[src/rtl/riscv_pkg.sv]
// Shared fetch-side definitions: datapath width, PC stride, fetch FSM encoding.
package riscv_pkg;

  localparam int unsigned XLEN = 32;
  localparam logic [XLEN-1:0] PC_STEP = 32'd4;
  localparam logic [XLEN-1:0] INSTR_NOP = 32'h0000_0013;

  typedef enum logic [0:0] {
    StFetch = 1'b0,
    StDrain = 1'b1
  } fetch_state_e;

endpackage

[src/rtl/fetch_fifo.sv]
// Registered instruction FIFO holding {pc, instr} entries; reads as zero when empty.
module fetch_fifo import riscv_pkg::*; #(
  parameter int unsigned DEPTH = 2,
  parameter int unsigned WIDTH = 2 * XLEN
) (
  input  logic                         clk,
  input  logic                         reset,
  input  logic                         push,
  input  logic                         pop,
  input  logic                         flush,
  input  logic [WIDTH-1:0]             din,
  output logic [WIDTH-1:0]             dout,
  output logic [$clog2(DEPTH+1)-1:0]   count,
  output logic                         full,
  output logic                         empty
);

  localparam int unsigned CntW = $clog2(DEPTH + 1);
  localparam int unsigned PtrW = (DEPTH > 1) ? $clog2(DEPTH) : 1;
  localparam logic [PtrW-1:0] LastPtr = PtrW'(DEPTH - 1);

  logic [WIDTH-1:0] mem [DEPTH];
  logic [PtrW-1:0]  rd_ptr, wr_ptr;
  logic             do_push, do_pop;

  assign empty   = (count == '0);
  assign full    = (count == CntW'(DEPTH));
  assign do_pop  = pop && !empty;
  // A full FIFO still accepts a push when the head leaves in the same cycle.
  assign do_push = push && (!full || do_pop);
  assign dout    = empty ? '0 : mem[rd_ptr];

  always_ff @(posedge clk) begin
    if (reset || flush) begin
      rd_ptr <= '0;
      wr_ptr <= '0;
      count  <= '0;
    end else begin
      if (do_push) wr_ptr <= (wr_ptr == LastPtr) ? '0 : wr_ptr + 1'b1;
      if (do_pop)  rd_ptr <= (rd_ptr == LastPtr) ? '0 : rd_ptr + 1'b1;
      count <= count + CntW'(do_push) - CntW'(do_pop);
    end
  end

  always_ff @(posedge clk) begin
    if (do_push && !flush) mem[wr_ptr] <= din;
  end

endmodule

[src/rtl/instruction_fetch.sv]
// Fetch unit: owns the PC, issues in-order word reads and buffers responses for decode.
module instruction_fetch import riscv_pkg::*; #(
  parameter logic [XLEN-1:0] RESET_PC = 32'h0000_0000,
  parameter int unsigned     DEPTH    = 2
) (
  input  logic            clk,
  input  logic            reset,
  output logic            imem_req,
  output logic [XLEN-1:0] imem_addr,
  input  logic            imem_ready,
  input  logic            imem_rvalid,
  input  logic [XLEN-1:0] imem_rdata,
  input  logic            redirect,
  input  logic [XLEN-1:0] redirect_pc,
  output logic            instr_valid,
  input  logic            instr_ready,
  output logic [XLEN-1:0] instr,
  output logic [XLEN-1:0] instr_pc
);

  localparam int unsigned CntW = $clog2(DEPTH + 1);
  localparam int unsigned PtrW = (DEPTH > 1) ? $clog2(DEPTH) : 1;
  localparam logic [PtrW-1:0] LastPtr = PtrW'(DEPTH - 1);

  fetch_state_e    state;
  logic [XLEN-1:0] pc;
  logic [CntW-1:0] outstanding, discard, out_next;
  logic [XLEN-1:0] rsp_pc [DEPTH];
  logic [PtrW-1:0] rsp_wr, rsp_rd;

  logic [CntW-1:0]   fifo_count;
  logic              fifo_empty, unused_fifo_full;
  logic [2*XLEN-1:0] fifo_head;
  logic [1:0]        unused_redirect_lsb;
  logic [CntW:0]     occupancy;
  logic              accept, resp, push, pop;

  assign unused_redirect_lsb = redirect_pc[1:0];

  // Buffered plus in-flight words never exceed DEPTH, so every response has a FIFO slot.
  assign occupancy = {1'b0, fifo_count} + {1'b0, outstanding};
  assign imem_req  = !reset && (state == StFetch) && (occupancy < (CntW + 1)'(DEPTH));
  assign imem_addr = pc;
  assign accept    = imem_req && imem_ready;
  assign resp      = imem_rvalid && (outstanding != '0);
  assign push      = resp && (discard == '0) && !redirect;
  assign pop       = instr_valid && instr_ready;
  assign out_next  = outstanding + CntW'(accept) - CntW'(resp);

  assign instr_valid = !fifo_empty;
  assign instr       = fifo_head[XLEN-1:0];
  assign instr_pc    = fifo_head[2*XLEN-1:XLEN];

  always_ff @(posedge clk) begin
    if (reset) begin
      state       <= StFetch;
      pc          <= RESET_PC;
      outstanding <= '0;
      discard     <= '0;
      rsp_wr      <= '0;
      rsp_rd      <= '0;
    end else begin
      outstanding <= out_next;
      if (accept) rsp_wr <= (rsp_wr == LastPtr) ? '0 : rsp_wr + 1'b1;
      if (resp)   rsp_rd <= (rsp_rd == LastPtr) ? '0 : rsp_rd + 1'b1;
      if (redirect) begin
        // Everything still in flight after this cycle belongs to the old path.
        pc      <= {redirect_pc[XLEN-1:2], 2'b00};
        discard <= out_next;
        state   <= (out_next != '0) ? StDrain : StFetch;
      end else begin
        if (accept) pc <= pc + PC_STEP;
        if (resp && (discard != '0)) begin
          discard <= discard - 1'b1;
          if (discard == CntW'(1)) state <= StFetch;
        end
      end
    end
  end

  always_ff @(posedge clk) begin
    if (accept) rsp_pc[rsp_wr] <= pc;
  end

  fetch_fifo #(
    .DEPTH (DEPTH),
    .WIDTH (2 * XLEN)
  ) u_fifo (
    .clk   (clk),
    .reset (reset),
    .push  (push),
    .pop   (pop),
    .flush (redirect),
    .din   ({rsp_pc[rsp_rd], imem_rdata}),
    .dout  (fifo_head),
    .count (fifo_count),
    .full  (unused_fifo_full),
    .empty (fifo_empty)
  );

endmodule

[config.mk]
export PLATFORM = asap7
export DESIGN_NAME = instruction_fetch
export DESIGN_NICKNAME = d
export VERILOG_FILES = /design/src/rtl/riscv_pkg.sv /design/src/rtl/fetch_fifo.sv /design/src/rtl/instruction_fetch.sv
export SDC_FILE = /design/constraint.sdc
export NUM_CORES = 1
export LEC_CHECK = 0
export ABC_CLOCK_PERIOD_IN_PS = 480
export BUFFER_PORTS_ARGS = -buffer_cell BUFx3_ASAP7_75t_R
export CAP_MARGIN = 20
export CORE_MARGIN = 2
export CORE_UTILIZATION = 40
export CORNER = WC
export CTS_CLUSTER_DIAMETER = 8
export DETAILED_ROUTE_END_ITERATION = 7
export PLACE_DENSITY = 0.73
export SYNTH_ARGS = -nofsm -noshare
export SYNTH_HDL_FRONTEND = slang
export SYNTH_HIERARCHICAL = 1
export SYNTH_MINIMUM_KEEP_SIZE = 0
export SYNTH_SLANG_ARGS = --single-unit
export TNS_END_PERCENT = 10
[constraint.sdc]
# times in ps, capacitances in fF
create_clock -name clk -period 480 [get_ports clk]
set_clock_uncertainty 15 [all_clocks]
set_input_delay 48 -clock clk [delete_from_list [all_inputs] [get_ports clk]]
set_output_delay 48 -clock clk [all_outputs]
set_load 1 [all_outputs]
; ---- Word level (Yosys, flattened, before mapping)
; Memory sizes are Yosys's and may differ from the RTL's. A register that Yosys moved wholly into a read port is not among the register bits.
; Index checks and enable logic that the tools add are counted.
[totals]
reg_bits = 43
ram_bits = 192
inputBits = 70
word_cells = 75
memories = 2
[mem_list]
columns = memory, depth, word_bits, rd, rd_ports_with_merged_regs, wr, line
row1 = u_fifo.mem, 2, 64, 1, 1, 1, fetch_fifo.sv:22  ; logic [WIDTH-1:0] mem [DEPTH];
row2 = rsp_pc, 2, 32, 1, 1, 1, instruction_fetch.sv:28  ; logic [XLEN-1:0] rsp_pc [DEPTH];
[op_classes]
add_sub_neg = 11
order_cmp = 1
eq_ne = 2
n_mux = 21
n_bitwise = 1
n_reduce_logical = 27
[ops]
columns = op, count
row1 = 32-bit two-way mux, 2
row2 = 64-bit two-way mux, 1
row3 = 32-bit by 3-bit adder with 32-bit output (second input constant), 1
row4 = 1-bit two-way mux, 16
row5 = 2-bit nonzero test, 6
row6 = 1-bit logical AND, 11
row7 = 1-bit adder (second input constant), 4
row8 = 2-bit by 1-bit adder with 2-bit output, 2
row9 = 1-bit zero test, 4
row10 = 2-bit zero test, 2
row11 = 2-bit two-way mux, 2
row12 = 2-bit by 1-bit subtractor with 2-bit output, 2
row13 = 2-bit by 2-bit adder with 3-bit output, 1
row14 = 3-bit by 2-bit < comparator with 1-bit output (second input constant), 1
row15 = 2-bit by 1-bit equality test with 1-bit output (second input constant), 1
row16 = 2-bit equality test (second input constant), 1
row17 = 1-bit logical OR, 2
row18 = 2-bit AND reduction, 1
row19 = 2-bit OR reduction, 1
row20 = 2-bit by 1-bit subtractor with 2-bit output (second input constant), 1
row21 = 1-bit NOT, 1

; ---- Logic depth before layout (Yosys ltp)
; Gate-level depths: netlist (run 1).
[logic_depth]
depth_word = 9
depth_mapped = 12
depth_no_buf = 8

; ---- Cells and area by module
; The synthesis (run 1) kept the hierarchy.
[by_module_without_submodules]
columns = mod, n_inst, cells_each, area_per_inst_um2
row1 = fetch_fifo, 1, 740, 95.222
row2 = instruction_fetch, 1, 586, 73.396

; ---- Least setup slack after synthesis (run 1)
; OpenSTA, ideal clock, no wires.
[synth_timing]
path_type = reg-to-reg
start = register outstanding[0]
end = memory u_fifo/mem[1][10] (netlist name)
arrival_time_ps = 493.6
required_ps = 436.7
setup_slack_ps = -56.9
stages_incl_launch_ff = 10
n_path_buf = 2
cell_sequence = DFFHQNx1 -> INVx1 -> OA21x2 -> BUFx2 -> AND4x1 -> INVx4 -> OR3x2 -> NOR2x2 -> BUFx2 -> OA21x2
[synth_via]
elab_chain_len = 8
[synth_lines]
columns = element, line
row1 = from (decl), instruction_fetch.sv:27  ; logic [CntW-1:0] outstanding, discard, out_next;
row2 = from (signal assigned), instruction_fetch.sv:63  ; outstanding <= out_next;
row3 = 2-bit nonzero test, instruction_fetch.sv:45  ; assign resp = imem_rvalid && (outstanding != '0);
row4 = 1-bit logical AND, instruction_fetch.sv:45
row5 = 1-bit logical AND (2 in a row), instruction_fetch.sv:46  ; assign push = resp && (discard == '0) && !redirect;
row6 = named net push, instruction_fetch.sv:36  ; logic accept, resp, push, pop;
row7 = 1-bit logical AND, fetch_fifo.sv:30  ; assign do_push = push && (!full || do_pop);
row8 = 1-bit logical AND, fetch_fifo.sv:46  ; if (do_push && !flush) mem[wr_ptr] <= din;
row9 = 1-bit two-way mux, fetch_fifo.sv:46
row10 = 1-bit two-way mux (not written as such), fetch_fifo.sv:46
row11 = to (decl), fetch_fifo.sv:22
; The timed path passes the listed nets, and every way through them passes these cells.

==> results of run 1 <==
[metrics by stage]
step	cell area, um^2	instances	worst slack [ps]	setup TNS (ps)	total power, mW
2_1_floorplan	169	1330	-26.4	-2793	1.23
3_3_place_gp	179	1539	20.2	0	1.28
3_5_place_dp	179	1539	15.1	0	1.29
4_1_cts	207	1854	-31.2	-1762	1.69
5_1_grt	208	1857	-50.6	-3139	1.75
6_report	208	1857	-25.3	-1304	1.69
[cell type report]
class,instances,area [um^2]
clock buffers,51,7.01
repair buffers,506,43.1
multi-input cells,767,79.5
flip-flops and latches,231,67.4
clock inverters,3,0.248
fillers,1981,206
inverters,143,6.39
tie cells,6,0.262
well taps,150,4.37
[routing by layer]
layer / GRT usage, % / vias up
M5: 1.59 / 0
M7: 0 / -
M4: 2.55 / 118
M1: - / 5106
M6: 0 / 0
M3: 16.0 / 702
M2: 17.9 / 6897
[cells in the final DEF, fill, tap and decap left out, drive strengths merged, types with 3 or more instances in the layout]
cell,instances
AND2,9
AND3,14
AND4,5
AND5,3
AO21,73
AO22,15
AO221,4
AO32,13
AOI21,72
BUF,557
DFFHQN,231
INV,146
NAND2,171
NOR2,9
OA21,162
OA211,66
OA31,5
OAI21,8
OR2,7
OR3,92
OR4,16
OR5,5
TIELO,6
XNOR2,8
[registers in the layout, summed over array words and instances (netlist names), named ones only]
name and cells:
discard 2, imem_addr 30, outstanding 2, rsp_pc 60, rsp_rd 1, rsp_wr 1, state 1, u_fifo/count 2
u_fifo/mem 128, u_fifo/rd_ptr 1, u_fifo/wr_ptr 1
[where the power goes]
part           leakage [nW]  switching [mW]  internal (mW)  total, mW
clock network           128           0.161          0.209      0.370
registers               670          0.0932          0.707      0.800
logic                  2070           0.202          0.311      0.515
[worst max-delay path, cell delays in order, from the launching register on]
cell and delay (ps):
DFFHQNx3_ASAP7_75t_R 118, BUFx12f_ASAP7_75t_R 43, BUFx10_ASAP7_75t_R 43, NAND2x1_ASAP7_75t_R 16
OA211x2_ASAP7_75t_R 42, BUFx3_ASAP7_75t_R 27
[worst paths after layout]
path	to	cells past startpoint
hold / removal	imem_addr[9]$_SDFFE_PP0P_	7
setup reg to reg	u_fifo/mem[1][9]$_DFFE_PP_	8
hold reg to reg	rsp_pc[1][24]$_DFFE_PP_	2
setup / recovery	instr[18]	5
[repair_timing]
| item | 4_1_cts | 5_1_grt |
|---|---|---|
| pin swaps | 1 | 3 |
| setup buffers | 4 | 0 |
| hold endpoints to repair | 104 | 2 |
| hold buffers | 252 | 2 |
| cloned | 5 | 1 |
| gates resized for setup | 46 | 23 |
| setup endpoints to repair | 65 | 198 |
==> run metrics, run 1 <==
run status complete, but fails checks; failing checks negative setup slack; routed wirelength normalized by instance count 2.19 um; Total Wirelength 4.07 mm; number of warning messages in the yosys log 33; clock-pin slew of the registers on the worst-case setup and hold paths 24 ps; minimum period implied by the final worst setup slack 505 ps; total CTS buffers 30; slew at the pin with the worst max-slew slack 145 ps; Top Ports 168; routability congestion estimate from global placement 0.531; count of buffers inserted at the top-level ports 163; Critical Path Fanout Max 12; Post-Syn Instances 1325; Global Route Usage Sum 7.83%; hold violation count in the final report 0; WP data required 417 ps; fin util 50.3%; M3 wire length 1.95 mm; total number of H-tree levels 1; number of DRC markers in iteration 0 230; CP Data Arrival Time 442 ps; endpoint class of the critical path primary output; initial cell density of the core 40.7%; detail-routed via count per cell 6.91; Post-Syn Area 169 um^2; Worst Path Class, Setup flop to primary output; area enclosed by the die boundary 602 um^2; number of clock sinks seen by CTS 231; M2 Routed Length 1.60 mm; Total Nets Final 1755; maximum VDD drop 2.10 mV; Max Freq 1980 MHz; worst hold margin 11.1 ps; RSZ-0062 raised after global routing yes; Post-DRT Antenna Nets 0; least setup slack across all paths after layout -25.3 ps; overflow left after global routing 0; wire length of the first global-routing pass 6.29 mm; clock latency of the later-clocked register in the worst-skew pair 151 ps; kind of start point of the critical path flop; worst min path class input pin to flop; detailed-routing iteration count for the pre-antenna-repair pass 4; DP HPWL 2.61 mm; Die Wd 24.5 um; pin count of the biggest net entering global routing 44; M4 routed wirelength 403 um; post-route clock period utilization 105%; placeable core area 414 um^2; vias in the first global route 11873; die span in y 24.5 um; DRC Markers 0; leakage dissipation 2860 nW; ratio of cells with drive above 1 in the final layout 53.0%; clock tree from TritonCTS done; Slew headroom 54.6%; maximum capacitance violations 0; worst hold start redirect_pc[9]; number of max-slew violations in the final report 0; reg-to-reg startpoint outstanding[0]$_SDFF_PP0_; maximum clock insertion buffer count 3; via count 12823; Rows 75; Avg Inst Size Synth 0.127 um^2; power per standard cell area 8090 nW/um^2; Root Buffer Master BUFx4_ASAP7_75t_R; register-to-register path setup slack 2 ps; number of failing setup endpoints in the final timing report 65; max layer used M5; number of diodes 0; P&R area growth vs syn 23.6%
Power figures use the tool's default switching activity.
==> run 2: changes to the inputs <==
Settings changed: CELL_PAD_IN_SITES_DETAIL_PLACEMENT set to 1, CELL_PAD_IN_SITES_GLOBAL_PLACEMENT set to 1, PLACE_DENSITY 0.73 to 0.86, RECOVER_POWER set to 50.
==> run 2 against run 1 <==
Against the previous run:
- the run still ends with negative setup slack unresolved
- die area unchanged
- clock power up 17%
- global-route usage up 0.99 points
- critical path type is now flop to flop
==> run metrics, run 2 (synthesized netlist as in run 1, its figures left out) <==
Critical Path Fanout Max 33 (was 12); hold violation count in the final report 0 (unchanged); register-to-register path setup slack -40 ps (was 2 ps); M4 routed wirelength 465 um (was 403 um); Root Buffer Master BUFx4_ASAP7_75t_R (unchanged); wire length of the first global-routing pass 6.98 mm (was 6.29 mm); Total Wirelength 4.63 mm (was 4.07 mm); DRC Markers 0 (unchanged); CP Data Arrival Time 644 ps (was 442 ps); Critical Path Most Common Cell BUFx2_ASAP7_75t_R; register containing the most flip-flops in the final layout u_fifo/mem (unchanged); highest-count cells in the layout ignoring fill and taps BUFx2_ASAP7_75t_R, DFFHQNx1_ASAP7_75t_R, NAND2x1_ASAP7_75t_R, OA21x2_ASAP7_75t_R, BUFx3_ASAP7_75t_R (was BUFx2_ASAP7_75t_R, DFFHQNx1_ASAP7_75t_R, BUFx3_ASAP7_75t_R, NAND2x1_ASAP7_75t_R, OA21x2_ASAP7_75t_R); clock-pin slew of the registers on the worst-case setup and hold paths 23 ps (was 24 ps); minimum period implied by the final worst setup slack 520 ps (was 505 ps); leakage dissipation 2940 nW (was 2860 nW); post-route clock period utilization 108% (was 105%); power per standard cell area 8350 nW/um^2 (was 8090 nW/um^2); WP data required 604 ps (was 417 ps); maximum clock insertion buffer count 3 (unchanged); total CTS buffers 30 (unchanged); path depth of the worst reg2reg path 9 (was 8); capture point of the worst reg-to-reg path rsp_pc[0][18]$_DFFE_PP_ (was u_fifo/mem[1][9]$_DFFE_PP_); slew at the pin with the worst max-slew slack 165 ps (was 145 ps); number of max-slew violations in the final report 0 (unchanged); pin count of the biggest net entering global routing 35 (was 44); area enclosed by the die boundary 602 um^2 (unchanged); buffers and inverters on the worst path 5 (was 3); endpoint class of the critical path flop (was primary output); ratio of cells with drive above 1 in the final layout 53.0% (about the same); Global Route Usage Sum 8.82% (was 7.83%); cell at the slowest stage of the critical path DFFHQNx1_ASAP7_75t_R (was DFFHQNx3_ASAP7_75t_R); Finished Layout Cells 1860 (was 1857); failing checks negative setup slack (unchanged); kind of start point of the critical path flop (unchanged); via count 13151 (was 12823); end point of the critical path rsp_pc[0][18]$_DFFE_PP_ (was instr[18]); detail-routed via count per cell 7.07 (was 6.91); Post-DRT Antenna Nets 0 (unchanged); placed insts 1547 (was 1539); Top Ports 168 (unchanged); Worst Path Class, Setup flop to flop (was flop to primary output); clock tree from TritonCTS done (unchanged); most frequent standard cell in the layout excluding fill and tap cells BUFx2_ASAP7_75t_R (unchanged); worst min path class input pin to flop (unchanged); reg-to-reg startpoint u_fifo/count[1]$_SDFF_PP0_ (was outstanding[0]$_SDFF_PP0_); worst hold margin 13.8 ps (was 11.1 ps); post-route cell area 210 um^2 (was 208 um^2); least setup slack across all paths after layout -39.9 ps (was -25.3 ps); placeable core area 414 um^2 (unchanged); cell breakdown of the critical path BUFx3 -> INVx2 -> OR2x2 -> AO211x2 -> BUFx2 -> OR3x1 -> BUFx6f -> BUFx2 -> OA21x2 (was BUFx12f -> BUFx10 -> NAND2x1 -> OA211x2 -> BUFx3); number of DRC markers in iteration 0 262 (was 230); fin util 50.7% (was 50.3%); kind of cell adding the most delay to the critical path buffers and inverters (was flip-flops); critical path depth in cells 9 (was 5); run status complete, but fails checks (unchanged); maximum VDD drop 2.42 mV (was 2.10 mV); Total Nets Final 1761 (was 1755); placement-stage cell area 179 um^2 (about the same); total number of H-tree levels 1 (unchanged); delay contributed by the slowest stage of the critical path 93 ps (was 118 ps); overflow left after global routing 0 (unchanged); clock latency of the later-clocked register in the worst-skew pair 153 ps (was 151 ps); die span in y 24.5 um (unchanged); max FFs per register 128 (unchanged); M2 Routed Length 1.71 mm (was 1.60 mm); Die Wd 24.5 um (unchanged); count of buffers inserted at the top-level ports 163 (unchanged); number of failing setup endpoints in the final timing report 239 (was 65); number of diodes 0 (unchanged); vias in the first global route 12578 (was 11873); M3 wire length 2.33 mm (was 1.95 mm); routability congestion estimate from global placement 0.540 (was 0.531); Slew headroom 48.6% (was 54.6%); RSZ-0062 raised after global routing yes (unchanged); DP HPWL 2.87 mm (was 2.61 mm); initial cell density of the core 40.7% (unchanged); TNS Setup -4684 ps (was -1304 ps); detailed-routing iteration count for the pre-antenna-repair pass 4 (unchanged); number of clock sinks seen by CTS 231 (unchanged); P&R area growth vs syn 24.8% (was 23.6%); maximum capacitance violations 0 (unchanged); Max Freq 1920 MHz (was 1980 MHz); CP startpoint u_fifo/count[1]$_SDFF_PP0_; Rows 75 (unchanged); routed wirelength normalized by instance count 2.49 um (was 2.19 um)
## run 2: area by class of cell
cell class                 count  area, um^2
clock buffer                  50        8.41
clock inverter                 1       0.321
fill                        2842         204
inverter                     143        6.42
multi-input combinational    767        79.2
sequential                   231        67.4
tap                          150        4.37
tie                            6       0.262
timing repair buffer         512        43.9
## run 2: worst min-delay path, delay by kind of cell
family	cells	cell delay, ps
AOI/OAI and AO/OA	1	13
and+or+nand+nor	1	12
buffers and inverters	5	127
## run 2: timing repair
item	CTS	global route
hold buffers	251	1
cloned	4	1
hold endpoints to repair	105	1
setup endpoints to repair	88	236
setup buffers	4	2
pin swaps	1	30
resized for setup	49	46
## run 2: report_power, final
group	leakage (nW)	internal, mW	switching [mW]	total [mW]
combinational	2110	0.310	0.209	0.522
clock	162	0.266	0.167	0.433
sequential	670	0.706	0.0953	0.802
total	2940	1.28	0.472	1.76
## run 2: metal layers
layer | global-route usage, % | share of wire [%] | up-vias
M7 | 0 | 0 | -
M5 | 1.79 | 2.8 | 0
M1 | - | - | 5115
M6 | 0 | 0 | 0
M3 | 19.0 | 50 | 722
M4 | 3.02 | 10 | 138
M2 | 18.8 | 37 | 7176
## run 2: through the flow
step	total power, mW	worst slack, ps
2_1_floorplan	1.23	-26.4
3_3_place_gp	1.28	7.48
6_report	1.76	-39.9
4_1_cts	1.75	-30.3
3_5_place_dp	1.30	4.55
5_1_grt	1.81	-47.4
## run 2: worst min path at each step
| stage | from | end | slack [ps] | cells after the start |
|---|---|---|---|---|
| after global placement | redirect_pc[18] | imem_addr[18]$_SDFFE_PP0P_ | 68 | 2 |
| after floorplan | redirect_pc[21] | imem_addr[21]$_SDFFE_PP0P_ | 43 | 2 |
| final | redirect_pc[3] | imem_addr[3]$_SDFFE_PP0P_ | 14 | 7 |
| after global routing | redirect_pc[3] | imem_addr[3]$_SDFFE_PP0P_ | 2 | 7 |
| after CTS | redirect_pc[24] | imem_addr[24]$_SDFFE_PP0P_ | 1 | 5 |
| after detailed placement | redirect_pc[15] | imem_addr[15]$_SDFFE_PP0P_ | 69 | 2 |
==> run 3: changes to the inputs <==
Settings changed: REMOVE_ABC_BUFFERS set to 1.
==> run 3 against run 2 <==
Against the previous run:
- maximum frequency about the same
- critical endpoint is now instr_pc[20]
- first-iteration DRC count decreased by 9.9%
- hold slack improved by 2.7 ps
- combinational power about the same
- critical path depth decreased by 4
- register-to-register slack improved by 14 ps
- the run still ends with negative setup slack unresolved
==> run metrics, run 3 (synthesized netlist as in run 1, its figures left out) <==
run status complete, but fails checks (unchanged); failing checks negative setup slack (unchanged); RSZ-0062 raised after global routing yes (unchanged); via count 13375 (was 13151); Critical Path Fanout Max 24 (was 33); placed insts 1538 (was 1547); setup slack after placement 4.15 ps (was 4.55 ps); kind of start point of the critical path flop (unchanged); wire length of the first global-routing pass 7.13 mm (was 6.98 mm); path depth of the worst reg2reg path 9 (unchanged); M4 routed wirelength 483 um (was 465 um); Total Nets Final 1751 (was 1761); number of max-slew violations in the final report 0 (unchanged); P&R area growth vs syn 22.9% (was 24.8%); Root Buffer Master BUFx4_ASAP7_75t_R (unchanged); worst hold start redirect_pc[4] (was redirect_pc[3]); Critical Path Most Common Cell BUFx12f_ASAP7_75t_R (was BUFx2_ASAP7_75t_R); least setup slack across all paths after layout -40.0 ps (was -39.9 ps); leakage dissipation 2820 nW (was 2940 nW); detail-routed via count per cell 7.21 (was 7.07); maximum clock insertion buffer count 3 (unchanged); Global Route Usage Sum 9.04% (was 8.82%); delay contributed by the slowest stage of the critical path 122 ps (was 93 ps); routability congestion estimate from global placement 0.564 (was 0.540); pin count of the biggest net entering global routing 58 (was 35); maximum VDD drop 2.32 mV (was 2.42 mV); cell breakdown of the critical path BUFx12f -> BUFx12f -> NAND2x1 -> OA211x2 -> BUFx3 (was BUFx3 -> INVx2 -> OR2x2 -> AO211x2 -> BUFx2 -> OR3x1 -> BUFx6f -> BUFx2 -> OA21x2); M3 wire length 2.37 mm (was 2.33 mm); max FFs per register 128 (unchanged); highest-count cells in the layout ignoring fill and taps BUFx2_ASAP7_75t_R, DFFHQNx1_ASAP7_75t_R, NAND2x1_ASAP7_75t_R, OA21x2_ASAP7_75t_R (was BUFx2_ASAP7_75t_R, DFFHQNx1_ASAP7_75t_R, NAND2x1_ASAP7_75t_R, OA21x2_ASAP7_75t_R, BUFx3_ASAP7_75t_R); area enclosed by the die boundary 602 um^2 (unchanged); number of clock sinks seen by CTS 231 (unchanged); Top Ports 168 (unchanged); register-to-register path setup slack -25 ps (was -40 ps); routed wirelength normalized by instance count 2.55 um (was 2.49 um); detailed-routing iteration count for the pre-antenna-repair pass 4 (unchanged); DP HPWL 2.90 mm (was 2.87 mm); clock tree from TritonCTS done (unchanged); Post-DRT Antenna Nets 0 (unchanged); endpoint class of the critical path primary output (was flop); cell at the slowest stage of the critical path DFFHQNx3_ASAP7_75t_R (was DFFHQNx1_ASAP7_75t_R); hold violation count in the final report 0 (unchanged); most frequent standard cell in the layout excluding fill and tap cells BUFx2_ASAP7_75t_R (unchanged); minimum period implied by the final worst setup slack 520 ps (about the same); vias in the first global route 12971 (was 12578); Slew headroom 42.2% (was 48.6%); clock latency of the later-clocked register in the worst-skew pair 150 ps (was 153 ps); Finished Layout Cells 1854 (was 1860); power per standard cell area 8170 nW/um^2 (was 8350 nW/um^2); total number of H-tree levels 1 (unchanged); M2 Routed Length 1.74 mm (was 1.71 mm); number of failing setup endpoints in the final timing report 143 (was 239); die span in y 24.5 um (unchanged); total CTS buffers 29 (was 30); Total Wirelength 4.73 mm (was 4.63 mm); hold worst-path end imem_addr[4]$_SDFFE_PP0P_ (was imem_addr[3]$_SDFFE_PP0P_); CP Data Arrival Time 457 ps (was 644 ps); maximum capacitance violations 0 (unchanged); worst min path class input pin to flop (unchanged); TNS Setup -2975 ps (was -4684 ps); fin util 50.0% (was 50.7%); placeable core area 414 um^2 (unchanged); Max Freq 1920 MHz (about the same); worst hold margin 16.5 ps (was 13.8 ps); capture point of the worst reg-to-reg path u_fifo/mem[1][16]$_DFFE_PP_ (was rsp_pc[0][18]$_DFFE_PP_); register containing the most flip-flops in the final layout u_fifo/mem (unchanged); ratio of cells with drive above 1 in the final layout 52.8% (was 53.0%); DRC Markers 0 (unchanged); reg-to-reg startpoint u_fifo/count[1]$_SDFF_PP0_ (unchanged); slew at the pin with the worst max-slew slack 185 ps (was 165 ps); number of DRC markers in iteration 0 236 (was 262); initial cell density of the core 40.7% (unchanged); post-route clock period utilization 108% (about the same); clock-pin slew of the registers on the worst-case setup and hold paths 24 ps (was 23 ps); Worst Path Class, Setup flop to primary output (was flop to flop); overflow left after global routing 0 (unchanged); number of diodes 0 (unchanged); Rows 75 (unchanged); count of buffers inserted at the top-level ports 163 (unchanged); fill cell total of the finished layout 2772 (was 2842); Die Wd 24.5 um (unchanged); WP data required 417 ps (was 604 ps); number of instances on the worst hold path 7 (unchanged)
[run 3: changes by cell type in the layout (fill, tap and decap cells not counted), moves of 2 or more]
| cell | previous run | this run |
|---|---|---|
| BUFx2_ASAP7_75t_R | 323 | 349 |
| BUFx3_ASAP7_75t_R | 151 | 138 |
| BUFx6f_ASAP7_75t_R | 27 | 15 |
| BUFx10_ASAP7_75t_R | 10 | 2 |
| BUFx8_ASAP7_75t_R | 29 | 26 |
| BUFx24_ASAP7_75t_R | 2 | 0 |
| BUFx4_ASAP7_75t_R | 3 | 5 |
| INVx1_ASAP7_75t_R | 136 | 138 |
| INVx2_ASAP7_75t_R | 5 | 3 |
| INVx3_ASAP7_75t_R | 0 | 2 |
[run 3: power by group]
group	leakage (nW)	total (mW)	switching (mW)	internal (mW)
Combinational	2020	0.521	0.208	0.311
Clock	124	0.366	0.163	0.203
Sequential	670	0.805	0.0985	0.706
[run 3: cell type report]
type	count	area (um^2)	area share, %
tie cells	6	0.262	0.127
clock inverters	2	0.175	0.0845
flip-flops and latches	231	67.4	32.6
clock buffers	52	6.93	3.34
multi-input cells	767	79.4	38.3
repair buffers	503	42.2	20.4
well taps	150	4.37	2.11
inverters	143	6.37	3.08
[run 3: worst max-delay path: cells and delay by family (launching register included)]
family          cells  cell delay (ps)
buf+inv             3              108
compound gates      1               43
flops               1              122
simple gates        1               23
[run 3: stage by stage]
stage | cell area, um^2 | total power [mW]
6_report | 207 | 1.69
3_5_place_dp | 179 | 1.30
2_1_floorplan | 153 | 1.22
5_1_grt | 207 | 1.75
3_3_place_gp | 179 | 1.29
4_1_cts | 207 | 1.69
[run 3: how the worst max path moves through the flow]
stage / endpoint / slack [ps]
5_1_grt: instr_pc[20] / -59
4_1_cts: instr_pc[4] / -41
3_5_place_dp: u_fifo/mem[0][54]$_DFFE_PP_ / 4
3_3_place_gp: u_fifo/mem[0][57]$_DFFE_PP_ / 9
6_report: instr_pc[20] / -40
2_1_floorplan: u_fifo/mem[0][0]$_DFFE_PP_ / -672
[run 3: metal layers]
| metal | part of all wire [%] | global-route usage, % |
|---|---|---|
| M2 | 37 | 19.5 |
| M3 | 50 | 19.3 |
| M4 | 10 | 2.87 |
| M5 | 2.9 | 1.90 |
| M6 | 0 | 0 |
| M7 | 0 | 0 |
[run 3: timing repair]
action | CTS | global route
setup endpoints to repair | 113 | 228
setup buffers | 5 | 1
cloned | 3 | 1
pin swaps | 0 | 3
endpoints found under the hold margin | 101 | 0
hold buffers | 252 | 0
resized for setup | 41 | 25
